**src/rtl/threshold_fetch_ctrl_if.sv**
```systemverilog
// Controller-side bundle: sequence request, threshold ROM read port and comparator stream.
// master = controller, slave = requester / ROM / comparator side.
interface threshold_fetch_ctrl_if #(
    parameter int ADDR_WIDTH = 8,
    parameter int DATA_WIDTH = 32
);
    logic                  start;
    logic [ADDR_WIDTH:0]   thre_num;
    logic                  clear;
    logic                  rom_en;
    logic [ADDR_WIDTH-1:0] rom_addr;
    logic [DATA_WIDTH-1:0] rom_data;
    logic                  thre_valid;
    logic                  thre_ready;
    logic [DATA_WIDTH-1:0] thre_data;
    logic                  thre_last;
    logic                  busy;
    logic                  done;

    modport master (
        input  start, thre_num, clear, rom_data, thre_ready,
        output rom_en, rom_addr, thre_valid, thre_data, thre_last, busy, done
    );

    modport slave (
        output start, thre_num, clear, rom_data, thre_ready,
        input  rom_en, rom_addr, thre_valid, thre_data, thre_last, busy, done
    );
endinterface

```
**src/rtl/threshold_fetch_ctrl.sv**
```systemverilog
// Fetches thre_num words from a 1-cycle ROM into a small output buffer (2 entries with THRE_FIFO2_EN, else 1 register).
// First valid 2 cycles after start; reads issue only when the buffer can absorb them, so thre_ready backpressure never drops data.
module threshold_fetch_ctrl #(
    parameter int ADDR_WIDTH = 8,
    parameter int DATA_WIDTH = 32
) (
    input logic                    clk,
    input logic                    rst_n,
    threshold_fetch_ctrl_if.master tf
);

`ifdef THRE_FIFO2_EN
    localparam int CAP = 2;
`else
    localparam int CAP = 1;
`endif

    localparam logic [ADDR_WIDTH:0] ONE = 1;

    typedef enum logic [1:0] {IDLE, FETCH, DRAIN, DONE} state_t;

    state_t                state;
    logic [ADDR_WIDTH:0]   num_q;
    logic [ADDR_WIDTH-1:0] addr_q;
    logic                  rd_q;
    logic                  rd_last_q;
    logic                  hd_vld;
    logic                  hd_last;
    logic [DATA_WIDTH-1:0] hd_dat;
    logic [1:0]            occ;
    logic                  pop;
    logic                  push;
    logic                  can_issue;
    logic                  issue;
    logic                  last_issue;

    assign pop  = hd_vld & tf.thre_ready;
    assign push = rd_q;

    // A word popped this cycle frees its slot in time for a read issued now (data lands two edges later).
    assign can_issue  = ({1'b0, occ} + {2'b0, rd_q}) < (3'(CAP) + {2'b0, pop});
    assign issue      = (state == FETCH) && can_issue && !tf.clear;
    assign last_issue = ({1'b0, addr_q} == (num_q - ONE));

    assign tf.rom_en     = issue;
    assign tf.rom_addr   = addr_q;
    assign tf.busy       = (state != IDLE);
    assign tf.done       = (state == DONE);
    assign tf.thre_valid = hd_vld;
    assign tf.thre_data  = hd_dat;
    assign tf.thre_last  = hd_vld & hd_last;

    always_ff @(posedge clk or negedge rst_n) begin
        if (!rst_n) begin
            state     <= IDLE;
            num_q     <= '0;
            addr_q    <= '0;
            rd_q      <= 1'b0;
            rd_last_q <= 1'b0;
        end else if (tf.clear) begin
            state     <= IDLE;
            addr_q    <= '0;
            rd_q      <= 1'b0;
            rd_last_q <= 1'b0;
        end else begin
            rd_q      <= issue;
            rd_last_q <= issue & last_issue;
            case (state)
                IDLE: begin
                    if (tf.start) begin
                        num_q  <= tf.thre_num;
                        addr_q <= '0;
                        state  <= (tf.thre_num == '0) ? DONE : FETCH;
                    end
                end
                FETCH: begin
                    // Address holds on the final read so it never wraps past the ROM top.
                    if (issue) begin
                        if (last_issue) state <= DRAIN;
                        else            addr_q <= addr_q + ADDR_WIDTH'(1);
                    end
                end
                DRAIN: begin
                    if (pop && hd_last) state <= DONE;
                end
                DONE: begin
                    state <= IDLE;
                end
                default: begin
                    state <= IDLE;
                end
            endcase
        end
    end

`ifdef THRE_FIFO2_EN
    logic                  sk_vld;
    logic                  sk_last;
    logic [DATA_WIDTH-1:0] sk_dat;

    assign occ = {1'b0, hd_vld} + {1'b0, sk_vld};

    // Head register drives the stream; the second slot only fills while the head is stalled.
    always_ff @(posedge clk or negedge rst_n) begin
        if (!rst_n) begin
            hd_vld  <= 1'b0;
            hd_last <= 1'b0;
            hd_dat  <= '0;
            sk_vld  <= 1'b0;
            sk_last <= 1'b0;
            sk_dat  <= '0;
        end else if (tf.clear) begin
            hd_vld <= 1'b0;
            sk_vld <= 1'b0;
        end else if (pop) begin
            if (sk_vld) begin
                hd_dat  <= sk_dat;
                hd_last <= sk_last;
                sk_vld  <= push;
                if (push) begin
                    sk_dat  <= tf.rom_data;
                    sk_last <= rd_last_q;
                end
            end else if (push) begin
                hd_dat  <= tf.rom_data;
                hd_last <= rd_last_q;
            end else begin
                hd_vld <= 1'b0;
            end
        end else if (push) begin
            if (hd_vld) begin
                sk_dat  <= tf.rom_data;
                sk_last <= rd_last_q;
                sk_vld  <= 1'b1;
            end else begin
                hd_dat  <= tf.rom_data;
                hd_last <= rd_last_q;
                hd_vld  <= 1'b1;
            end
        end
    end
`else
    assign occ = {1'b0, hd_vld};

    always_ff @(posedge clk or negedge rst_n) begin
        if (!rst_n) begin
            hd_vld  <= 1'b0;
            hd_last <= 1'b0;
            hd_dat  <= '0;
        end else if (tf.clear) begin
            hd_vld <= 1'b0;
        end else if (push) begin
            hd_dat  <= tf.rom_data;
            hd_last <= rd_last_q;
            hd_vld  <= 1'b1;
        end else if (pop) begin
            hd_vld <= 1'b0;
        end
    end
`endif

endmodule
```
**src/flat_wrapper.sv**
```systemverilog
// flat-port wrapper written by rule: the top's interface ports become plain ports
module threshold_fetch_ctrl_flat 
#(
    parameter int ADDR_WIDTH = 8,
    parameter int DATA_WIDTH = 32
)
  (clk, rst_n, tf_start, tf_thre_num, tf_clear, tf_rom_data, tf_thre_ready, tf_rom_en, tf_rom_addr, tf_thre_valid, tf_thre_data, tf_thre_last, tf_busy, tf_done);
  threshold_fetch_ctrl_if #(.ADDR_WIDTH(ADDR_WIDTH), .DATA_WIDTH(DATA_WIDTH)) tf_i ();
  input logic clk;
  input logic rst_n;
  input wire logic [$bits(tf_i.start)-1:0] tf_start;
  input wire logic [$bits(tf_i.thre_num)-1:0] tf_thre_num;
  input wire logic [$bits(tf_i.clear)-1:0] tf_clear;
  input wire logic [$bits(tf_i.rom_data)-1:0] tf_rom_data;
  input wire logic [$bits(tf_i.thre_ready)-1:0] tf_thre_ready;
  output wire logic [$bits(tf_i.rom_en)-1:0] tf_rom_en;
  output wire logic [$bits(tf_i.rom_addr)-1:0] tf_rom_addr;
  output wire logic [$bits(tf_i.thre_valid)-1:0] tf_thre_valid;
  output wire logic [$bits(tf_i.thre_data)-1:0] tf_thre_data;
  output wire logic [$bits(tf_i.thre_last)-1:0] tf_thre_last;
  output wire logic [$bits(tf_i.busy)-1:0] tf_busy;
  output wire logic [$bits(tf_i.done)-1:0] tf_done;
  assign tf_i.start = tf_start;
  assign tf_i.thre_num = tf_thre_num;
  assign tf_i.clear = tf_clear;
  assign tf_i.rom_data = tf_rom_data;
  assign tf_i.thre_ready = tf_thre_ready;
  assign tf_rom_en = tf_i.rom_en;
  assign tf_rom_addr = tf_i.rom_addr;
  assign tf_thre_valid = tf_i.thre_valid;
  assign tf_thre_data = tf_i.thre_data;
  assign tf_thre_last = tf_i.thre_last;
  assign tf_busy = tf_i.busy;
  assign tf_done = tf_i.done;
  threshold_fetch_ctrl #(.ADDR_WIDTH(ADDR_WIDTH), .DATA_WIDTH(DATA_WIDTH)) u_core (.clk(clk), .rst_n(rst_n), .tf(tf_i));
endmodule
```
**config.mk**
```make
export PLATFORM = asap7
export DESIGN_NAME = threshold_fetch_ctrl_flat
export DESIGN_NICKNAME = d
export VERILOG_FILES = /design/src/rtl/threshold_fetch_ctrl_if.sv /design/src/rtl/threshold_fetch_ctrl.sv /design/src/flat_wrapper.sv
export SDC_FILE = /design/constraint.sdc
export NUM_CORES = 1
export LEC_CHECK = 0
export BUFFER_PORTS_ARGS = -buffer_cell BUFx2_ASAP7_75t_R
export CAP_MARGIN = 5
export CORE_UTILIZATION = 35
export CORNER = BC
export DETAILED_ROUTE_END_ITERATION = 10
export HOLD_SLACK_MARGIN = 10.0
export SETUP_SLACK_MARGIN = 10.0
export SLEW_MARGIN = 15
export SYNTH_ARGS = -nofsm -noshare
export SYNTH_HDL_FRONTEND = slang
export SYNTH_SLANG_ARGS = --single-unit
```
**constraint.sdc**
```tcl
# times in ps, capacitances in fF
create_clock -name clk -period 230 [get_ports clk]
set_input_delay 46 -clock clk [delete_from_list [all_inputs] [get_ports clk]]
set_output_delay 46 -clock clk [all_outputs]
set_load 1 [all_outputs]
```
# Word-level counts from Yosys, hierarchy flattened
# Index checks and enable logic that the tools add are counted.
# totals
word_cells	56
output_inout_bits	45
regBits	55
inputBits	46
# classes
n_reduce_logical	13
magnitude_cmp	1
n_bitwise	4
addsub	4
n_eq_ne	9
mux	17
# op_table
op	count
two-way mux 8 bit	4
one-hot mux 8 bit (2 select lines)	1
two-way mux 2 bit	6
equality test 8 x 9 -> 1 bit	1
zero test 9 bit	1
!= test 3 x 2 -> 1 bit, second input constant	3
subtractor 9 x 1 -> 9 bit, second input constant	1
adder 8 x 1 -> 8 bit, second input constant	1
one-hot mux 2 bit (4 select lines)	1
AND reduction 4 bit	2
!= test 3 bit, second input constant	2
nonzero test 3 bit	2
two-way mux 1 bit	5
equality test 2 bit, second input constant	2
AND 1 bit	3
logical AND 1 bit	3
less-than comparator 3 bit	1
AND reduction 3 bit	1
adder 1 x 1 -> 2 bit	1
adder 1 x 1 -> 2 bit, first input constant	1
equality test 2 x 1 -> 1 bit, second input constant	1
zero test 2 bit	1
AND reduction 2 bit	1
nonzero test 2 bit	1
other kinds (2)	2

# Longest topological paths before layout
# Gate-level depths: netlist of the first run.
# depth
ltp_word	8
ltp_mapped	7
mapped_depth_nobuf	7

# Worst setup path after synthesis of the first run
# OpenSTA, ideal clock, no wires.
# synth_path
path_type	register -> register
startpoint	register u_core.num_q[1]
endpoint	register u_core.addr_q[1], in the netlist u_core.tf.rom_addr[1]
stages_incl_launch_ff	8
slack_ps	-2.0
required_ps	215.2
path_buffers	0
t_arrival_ps	217.2
path_cell_list	DFFASRHQNx1 AND5x1 AND2x2 XNOR2x2 OA211x2 NAND2x2 AND2x2 AO221x2
# synth_via
elab_chain_len	4
# synth_lines
item	line	source
start, declared	threshold_fetch_ctrl.sv:23	logic [ADDR_WIDTH:0] num_q;
start signal, assigned	threshold_fetch_ctrl.sv:71	num_q <= tf.thre_num;
subtractor 9 x 1 -> 9 bit	threshold_fetch_ctrl.sv:43	assign last_issue = ({1'b0, addr_q} == (num_q - ONE));
equality test 8 x 9 -> 1 bit	threshold_fetch_ctrl.sv:43	
!= test 3 bit (no source line)	n/a	
AND reduction 4 bit (no source line)	n/a	
end signal, assigned	threshold_fetch_ctrl.sv:80	else addr_q <= addr_q + ADDR_WIDTH'(1);
end, declared	threshold_fetch_ctrl.sv:24	logic [ADDR_WIDTH-1:0] addr_q;
# Every way passes these cells.
# A chain may end at the register's enable or synchronous reset.

# Final worst setup path of the first run
# layout_path
startpoint	register u_core.num_q[2]
endpoint	register u_core.addr_q[2], in the netlist u_core.tf.rom_addr[2]
# The elaborated chain is that of the path after synthesis.

==> results of run 1 <==
-- power by group through the flow --
stage / clock network (mW) / registers, mW / logic (mW)
after CTS: 0.212 / 0.680 / 0.862
after detailed placement: 0 / 0.699 / 0.831
after floorplan: 0 / 0.685 / 0.599
after global placement: 0 / 0.696 / 0.825
after global routing: 0.222 / 0.691 / 0.911
final: 0.208 / 0.678 / 0.863
-- Yosys cell counts, types with 2 or more instances --
cell         count  share of area
AND2x2           6          0.013
AND3x1          12          0.026
AND4x1           4          0.010
AND4x2           5          0.014
AO21x1          44          0.094
AO221x2          6          0.023
AOI21x1          2         0.0057
BUFx2           12          0.021
DFFASRHQNx1     55           0.51
INVx1           49          0.052
NAND2x1          4         0.0085
NOR2x1          48           0.10
OA211x2          3         0.0085
OA21x2           7          0.017
OR3x1            6          0.013
OR4x1            3         0.0075
XNOR2x2          7          0.027
XOR2x2           5          0.020
-- worst register-to-register path, stage by stage (launching register included) --
cell	delay [ps]
DFFASRHQNx1	51
AND5x1	35
AND2x2	18
XNOR2x2	24
OA211x2	29
NAND2x2	17
AND4x2	27
AO221x2	16
-- worst paths after layout --
check	to	cells after the start
hold / removal	u_core.tf.thre_data[22]	1
hold reg to reg	u_core.hd_last	1
min in group clk	u_core.tf.thre_data[13]	2
setup reg to reg	u_core.tf.rom_addr[2]	7
setup / recovery	u_core.tf.rom_addr[2]	7
max in group asynchronous	u_core.num_q[2]	2
-- logic make-up after synthesis --
| family | after synthesis | synth area share |
|---|---|---|
| xor+xnor | 12 | 0.0470 |
| compound gates | 66 | 0.165 |
| buf+inv | 62 | 0.0751 |
| other cells | 1 | 0.00107 |
| flops | 55 | 0.509 |
| simple gates | 91 | 0.203 |
-- routing by layer --
layer / track usage / up-vias / routed length, um
M1: - / 1221 / -
M2: 0.147 / 1652 / 352
M3: 0.124 / 150 / 394
M4: 0.0248 / 44 / 73
M5: 0.0226 / 0 / 35
M6: 0 / 0 / 0
M7: 0 / - / 0
-- sequential cells by signal, indices dropped and copies added (netlist names) --
register,count
u_core.push,1
u_core.num_q,9
u_core.tf.thre_data,32
u_core.state,2
u_core.rd_last_q,1
u_core.tf.thre_valid,1
u_core.tf.rom_addr,8
u_core.hd_last,1
-- stage by stage --
| step | cell area [um^2] | setup WS [ps] | setup TNS (ps) |
|---|---|---|---|
| after CTS | 54.2 | 1.42 | 0 |
| after floorplan | 43.4 | -1.75 | -1.75 |
| after global routing | 55.3 | -5.43 | -31.4 |
| after global placement | 52.9 | 4.37 | 0 |
| after detailed placement | 52.9 | 2.31 | 0 |
| final | 55.3 | 0.853 | 0 |
-- final cells by class --
type / count / area [um^2]
Fill cell: 629 / 57.8
Sequential cell: 55 / 20.8
Multi-Input combinational cell: 169 / 17.2
Timing Repair Buffer: 125 / 9.54
Tie cell: 55 / 2.41
Tap cell: 78 / 2.27
Inverter: 50 / 2.20
Clock buffer: 6 / 0.744
Clock inverter: 2 / 0.175
-- what timing repair did --
item,4_1_cts,5_1_grt
setup buffers,4,1
resized for setup,0,1
hold buffers,0,14
endpoints found under the hold margin,0,14
pin swaps,3,0
endpoints found under the setup margin,10,10
==> impl_metrics.toml, run 1 <==
[power]
pwr-share-clk = 0.119
vdd_drop_max_uv = 11200
p_seq_frac = 0.388
power_mw = 1.75
switching_share = 0.350
switching_power_mw = 0.613
p_leak_nw = 26.4
combPwrFrac = 0.493
intPower_mw = 1.14
power-per-cell-area_mw_per_mm2 = 31600

[logic_synthesis]
synth_seq_cells = 55
synthCells = 287
yosys_warnings = 1
synth.avg_cell_area_um2 = 0.143
syn_area_um2 = 41.0
yosys_most_used_dff = "DFFASRHQNx1"
seq_area_frac_synth = 0.509
async_flop_share = 1.00
synth.lib_cells_used.distinct = 27

[timing]
worst_pin_slew_ps = 104
drv_slew = 0
timing.fmax_mhz = 4360
max_slew_margin = 0.676
finalSetupViolCount = 0
rsz0062_at_grt = "true"
finalHoldWorstSlack_ps = 9.35
fin_crit_ps = 229
hold_violations = 0
fin_skew_ps = 3.21
post-route-period-util = 0.996

[clock_tree]
clock_latency_ps = 45
htree_levels = 2
cts.path.max_buffers = 2
clk_pin_slew_worst_paths_ps = 23
cts_tree = "built"
root_buffer = "BUFx4"
cts_num_sinks = 55
cts_made_buffers = 5

[finish]
final_cells = 540
num-nets-final = 507
drive_gt1_frac = 0.381
area_delta_synth_final_pct = 35.1
mostFrequentLayoutCell = "BUFx2"
final_util = 0.489
antenna_cells = 0
mostFrequentLayoutCells = "BUFx2, DFFASRHQNx1, TIEHIx1"

[floorplan]
start_util = 0.362
core_um2 = 113
die_y_um = 12.8
rows = 39
die_area_um2 = 164
die_w_um = 12.8
ios = 91

[critical_path]
cp_num_buf_inv = 0
start_kind = "flop"
reg2reg_from = "u_core.num_q[2]"
crit_fanout = 7
path_class = "flop to flop"
worstSetupStartpoint = "u_core.num_q[2]"
cp_slowest_cell = "DFFASRHQNx1"
crit_required_ps = 262
slowest_delay_ps = 51
cp_data_arrival_time_ps = 261
end_kind = "flop"
crit_chain = "AND5x1 > AND2x2 > XNOR2x2 > OA211x2 > NAND2x2 > AND4x2 > AO221x2"
crit_family = "simple AND/OR/NAND/NOR gates"
reg2reg_slack_ps = 0.9

[route]
dr.first_iter.drc_count = 65
dr.pass1.iters = 4
drcViolationCount = 0
postRouteAntennaNets = 0
finalWirelength_um = 856
routedWlPerCell_um = 1.59
route.vias.total = 3067
vias_per_cell = 5.68

[run_status]
outcome = "finished clean"

[hold_path]
hp-class = "primary input to asynchronous set/reset pin"

[grt]
grt_pass1_vias = 2972
grt_overflow = 0
grtUsageTotal = 0.0648
grt_pass1_wl_um = 1400
grt_max_degree = 34

[run]
maxCapViolCount = 0

[placed_design]
gp_congestion = 0.517
hpwlAfterDp_um = 658
numPortBuffers = 90
dp_cells = 513
(Power assumes the default switching activity.)
==> inputs of run 2 (changes only) <==
--- a/config.mk
+++ b/config.mk
@@ -11,7 +11,7 @@
 export CORNER = BC
 export DETAILED_ROUTE_END_ITERATION = 10
 export HOLD_SLACK_MARGIN = 10.0
-export SETUP_SLACK_MARGIN = 10.0
+export MAX_ROUTING_LAYER = M5
 export SLEW_MARGIN = 15
 export SYNTH_ARGS = -nofsm -noshare
 export SYNTH_HDL_FRONTEND = slang
==> run 2 against run 1 <==
  * Via count decreased by 1.6%
  * Highest routed layer unchanged
  * Global-route usage grew 1.6 points
  * Power is 2.8% lower
  * Core utilization is 0.82 points lower
  * Count of clock-buffer cells in the layout stayed put
==> impl_metrics.toml, run 2 (synthesis results as in run 1) <==
[placed_design]
hpwlAfterDp_um = 658
gp_congestion = 0.534
numPortBuffers = 90

[critical_path]
cp_data_arrival_time_ps = 262
start_kind = "flop"
crit_required_ps = 262
path_class = "flop to flop"
end_kind = "flop"
crit_fanout = 7

[finish]
mostFrequentLayoutCell = "BUFx2"
num-nets-final = 498
largest_reg_flops = 32
mostFrequentLayoutCells = "BUFx2, DFFASRHQNx1, TIEHIx1"
antenna_cells = 0
area_delta_synth_final_pct = 32.9
drive_gt1_frac = 0.369

[clock_tree]
cts_tree = "built"
ctsResizeCount = 0
htree_levels = 2
clk_pin_slew_worst_paths_ps = 21
cts_made_buffers = 5
cts.path.max_buffers = 2
root_buffer = "BUFx4"
cts_num_sinks = 55
clock_latency_ps = 44

[run]
maxCapViolCount = 0

[route]
dr.first_iter.drc_count = 51
routedWlPerCell_um = 1.56
dr.pass1.iters = 2
finalWirelength_um = 829
wl_m2_um = 353
vias_per_cell = 5.68
drcViolationCount = 0
wl_m4_um = 77
postRouteAntennaNets = 0
routed-wl-m3_um = 362
route.vias.total = 3018

[hold_path]
hp-class = "primary input to flop"

[timing]
finalSetupViolCount = 0
worst_pin_slew_ps = 89.8
post-route-period-util = 0.998
hold_violations = 0
rsz0062_at_grt = "true"
fin_skew_ps = 2.77
max_slew_margin = 0.719
fin_crit_ps = 230
timing.fmax_mhz = 4360
finalHoldWorstSlack_ps = 12.0
drv_slew = 0
setup_tns_ps = 0

[floorplan]
ios = 91
rows = 39
start_util = 0.362
die_y_um = 12.8
die_area_um2 = 164
die_w_um = 12.8
core_um2 = 113

[run_status]
outcome = "finished clean"

[grt]
grt_max_degree = 32
grt_pass1_wl_um = 1340
grt_pass1_vias = 2880
grtUsageTotal = 0.0807
grt_overflow = 0

[power]
vdd_drop_max_uv = 10900
p_leak_nw = 25.6
power-per-cell-area_mw_per_mm2 = 31200
[run 2: changes by cell type in the layout (fill, tap and decap cells not counted), sizes merged]
cell	change
BUF	-9
[run 2: metrics by stage]
step	util	std cells	total power [mW]	instance area, um^2	worst slack (ps)
global placement	0.468	513	1.52	52.9	3.65
global route	0.481	531	1.77	54.4	-3.88
CTS	0.475	523	1.70	53.8	0.456
detailed placement	0.468	513	1.53	52.9	2.06
floorplan	-	341	1.28	43.4	-1.77
finish	0.481	531	1.70	54.4	0.453
[run 2: where the power goes]
| group | switching, mW | internal (mW) | total [mW] |
|---|---|---|---|
| Sequential | 0.133 | 0.551 | 0.683 |
| Combinational | 0.352 | 0.490 | 0.842 |
| Clock | 0.112 | 0.0629 | 0.175 |
[run 2: timing repair]
item                                   CTS  global route
endpoints found under the hold margin    3             6
setup buffers                            1             2
hold buffers                             1             6
pin swaps                                0             2
gates cloned                             0             0
setup endpoints to repair                1             8
[run 2: cell type report]
type | instances | area (um^2)
Sequential cell | 55 | 20.8
Clock inverter | 2 | 0.146
Multi-Input combinational cell | 169 | 17.1
Inverter | 50 | 2.20
Timing Repair Buffer | 116 | 8.85
Fill cell | 635 | 58.7
Tap cell | 78 | 2.27
Tie cell | 55 | 2.41
Clock buffer | 6 | 0.583
[run 2: final timing paths]
check,start,to,slack [ps],cells after the start
hold reg to reg,u_core.rd_last_q,u_core.hd_last,34,1
setup reg to reg,u_core.num_q[1],u_core.tf.rom_addr[2],0.5,7
setup / recovery,u_core.num_q[1],u_core.tf.rom_addr[2],0.5,7
hold / removal,tf_rom_data[7],u_core.tf.thre_data[7],12,2
min in group asynchronous,rst_n,u_core.tf.thre_data[18],19,2
max in group asynchronous,rst_n,u_core.num_q[8],147,3
[run 2: critical path, stage by stage (launching register included)]
cell         delay [ps]
DFFASRHQNx1          52
AND5x1               34
AND2x2               18
XNOR2x2              24
OA211x2              29
NAND2x2              17
AND4x2               27
AO221x2              16
[run 2: layer usage]
layer  GRT usage  part of all wire  vias to the layer above
M1             -                 -                     1203
M2         0.145              0.43                     1602
M3         0.115              0.44                      167
M4        0.0240             0.093                       46
M5        0.0206             0.042                        0
M6             -                 0                        0
M7             -                 0                        -
==> inputs of run 3 (changes only) <==
--- a/config.mk
+++ b/config.mk
@@ -9,6 +9,8 @@
 export CAP_MARGIN = 5
 export CORE_UTILIZATION = 35
 export CORNER = BC
+export CTS_BUF_LIST = BUFx8_ASAP7_75t_R
+export CTS_CLUSTER_DIAMETER = 10
 export DETAILED_ROUTE_END_ITERATION = 10
 export HOLD_SLACK_MARGIN = 10.0
 export MAX_ROUTING_LAYER = M5
==> run 3 against run 2 <==
  * Via count decreased by 0.70%
  * Highest routed layer unchanged
  * Final area down 0.64%
  * Count of clock-buffer cells in the layout is 1 lower
  * Clock power grew 26%
  * Critical path depth stayed put
  * Non-clock buffer count shrank 9
==> impl_metrics.toml, run 3 (synthesis results as in run 1) <==
[run_status]
outcome = "finished clean"

[finish]
multiInputGateArea_um2 = 17.1
fill_cells = 640
drive_gt1_frac = 0.354
antenna_cells = 0
mostFrequentLayoutCells = "BUFx2, DFFASRHQNx1, TIEHIx1"
final_util = 0.478
mostFrequentLayoutCell = "BUFx2"
regArea_um2 = 20.8
final_cells = 522
num-nets-final = 489
area_delta_synth_final_pct = 32.0
largest_reg_flops = 32

[floorplan]
core_um2 = 113
rows = 39
ios = 91
die_area_um2 = 164
start_util = 0.362
die_w_um = 12.8
die_y_um = 12.8

[grt]
gr-usage-m4 = 0.0255
grt_max_degree = 32
busiest_layer = "M2"
grtUsageTotal = 0.0808
grt_use_m3 = 0.115
grt_pass1_wl_um = 1340
m2_usage = 0.146
grt_overflow = 0
grt_pass1_vias = 2871

[route]
postRouteAntennaNets = 0
dr.pass1.iters = 3
routedWlPerCell_um = 1.59
dr.first_iter.drc_count = 53
drcViolationCount = 0
finalWirelength_um = 828
vias_per_cell = 5.74
route.vias.total = 2997

[critical_path]
worstSetupStartpoint = "u_core.num_q[2]"
start_kind = "flop"
crit_fanout = 7
cp_slowest_cell = "DFFASRHQNx1"
slowest_delay_ps = 50
reg2reg_from = "u_core.num_q[2]"
path_class = "flop to flop"
end_kind = "flop"
crit_required_ps = 255
crit_chain = "AND5x1 > AND2x2 > XNOR2x2 > OA211x2 > NAND2x2 > AND4x2 > AO221x2"
cp_data_arrival_time_ps = 254

[timing]
fin_skew_ps = 2.31
timing.fmax_mhz = 4360
rsz0062_at_grt = "true"
post-route-period-util = 0.998
drv_slew = 0
worst_pin_slew_ps = 88.2
setup_tns_ps = 0
hold_violations = 0
finalSetupViolCount = 0
fin_crit_ps = 229
max_slew_margin = 0.724

[placed_design]
hpwlAfterDp_um = 658
gp_congestion = 0.534
dp_cells = 513
numPortBuffers = 90

[power]
pwr-share-clk = 0.127
switching_share = 0.345
p_leak_nw = 25.4
vdd_drop_max_uv = 9790
switching_power_mw = 0.599
combPwrFrac = 0.477
p_seq_frac = 0.396
power-per-cell-area_mw_per_mm2 = 32100
intPower_mw = 1.14
power_mw = 1.74

[hold_path]
hp-class = "primary input to asynchronous set/reset pin"

[clock_tree]
cts_num_sinks = 55
clk_pin_slew_worst_paths_ps = 15
root_buffer = "BUFx8"
clock_latency_ps = 38
cts_hold_buffers = 0
htree_levels = 2
cts_tree = "built"
cts.path.max_buffers = 2
cts_made_buffers = 5

[run]
maxCapViolCount = 0
[run 3: cell types whose count changed in the layout (fill, tap and decap cells not counted), sizes merged]
cell,delta
BUF,-10
INV,+1
[run 3: metrics by stage]
step	setup WS, ps	hold slack, ps	cell area (um^2)
3_5_place_dp	2.06	36.4	52.9
2_1_floorplan	-1.77	29.1	43.4
4_1_cts	0.112	18.0	54.0
5_1_grt	-3.91	15.8	54.1
3_3_place_gp	3.65	35.5	52.9
6_report	0.549	16.7	54.1
[run 3: final timing paths]
check | end | slack [ps] | cells after the start
max | u_core.tf.rom_addr[2] | 0.5 | 7
min | u_core.tf.thre_data[18] | 17 | 1
max reg2reg | u_core.tf.rom_addr[2] | 0.5 | 7
min reg2reg | u_core.hd_last | 35 | 1
max in group asynchronous | u_core.num_q[8] | 152 | 2
min in group clk | u_core.tf.thre_data[19] | 20 | 2
[run 3: repair_timing]
item                                    CTS  global route
resized for setup                         0             0
endpoints found under the hold margin     0             0
endpoints found under the setup margin    0             7
setup buffers                             0             1
[run 3: layer usage]
metal | up-vias | wire length (um)
M6 | 0 | 0
M3 | 160 | 360
M7 | - | 0
M5 | 0 | 34
M1 | 1185 | -
M2 | 1610 | 360
M4 | 42 | 72
[run 3: power groups by stage]
| stage | sequential (mW) | combinational, mW | clock (mW) |
|---|---|---|---|
| 2_1_floorplan | 0.685 | 0.599 | 0 |
| 4_1_cts | 0.691 | 0.830 | 0.227 |
| 3_5_place_dp | 0.699 | 0.827 | 0 |
| 6_report | 0.688 | 0.828 | 0.220 |
| 5_1_grt | 0.700 | 0.874 | 0.237 |
| 3_3_place_gp | 0.696 | 0.825 | 0 |
[run 3: cell type report]
type                            count  area share
Sequential cell                    55       0.386
Multi-Input combinational cell    169       0.316
Timing Repair Buffer              107       0.151
Tie cell                           55      0.0445
Tap cell                           78      0.0421
Inverter                           50      0.0407
Clock buffer                        5      0.0162
Clock inverter                      3     0.00351
[run 3: worst max-delay path: cells and delay by family, from the launching register on]
kind | cells | cell delay [ps]
simple gates | 4 | 95
flops | 1 | 50
compound gates | 2 | 45
xor+xnor | 1 | 24
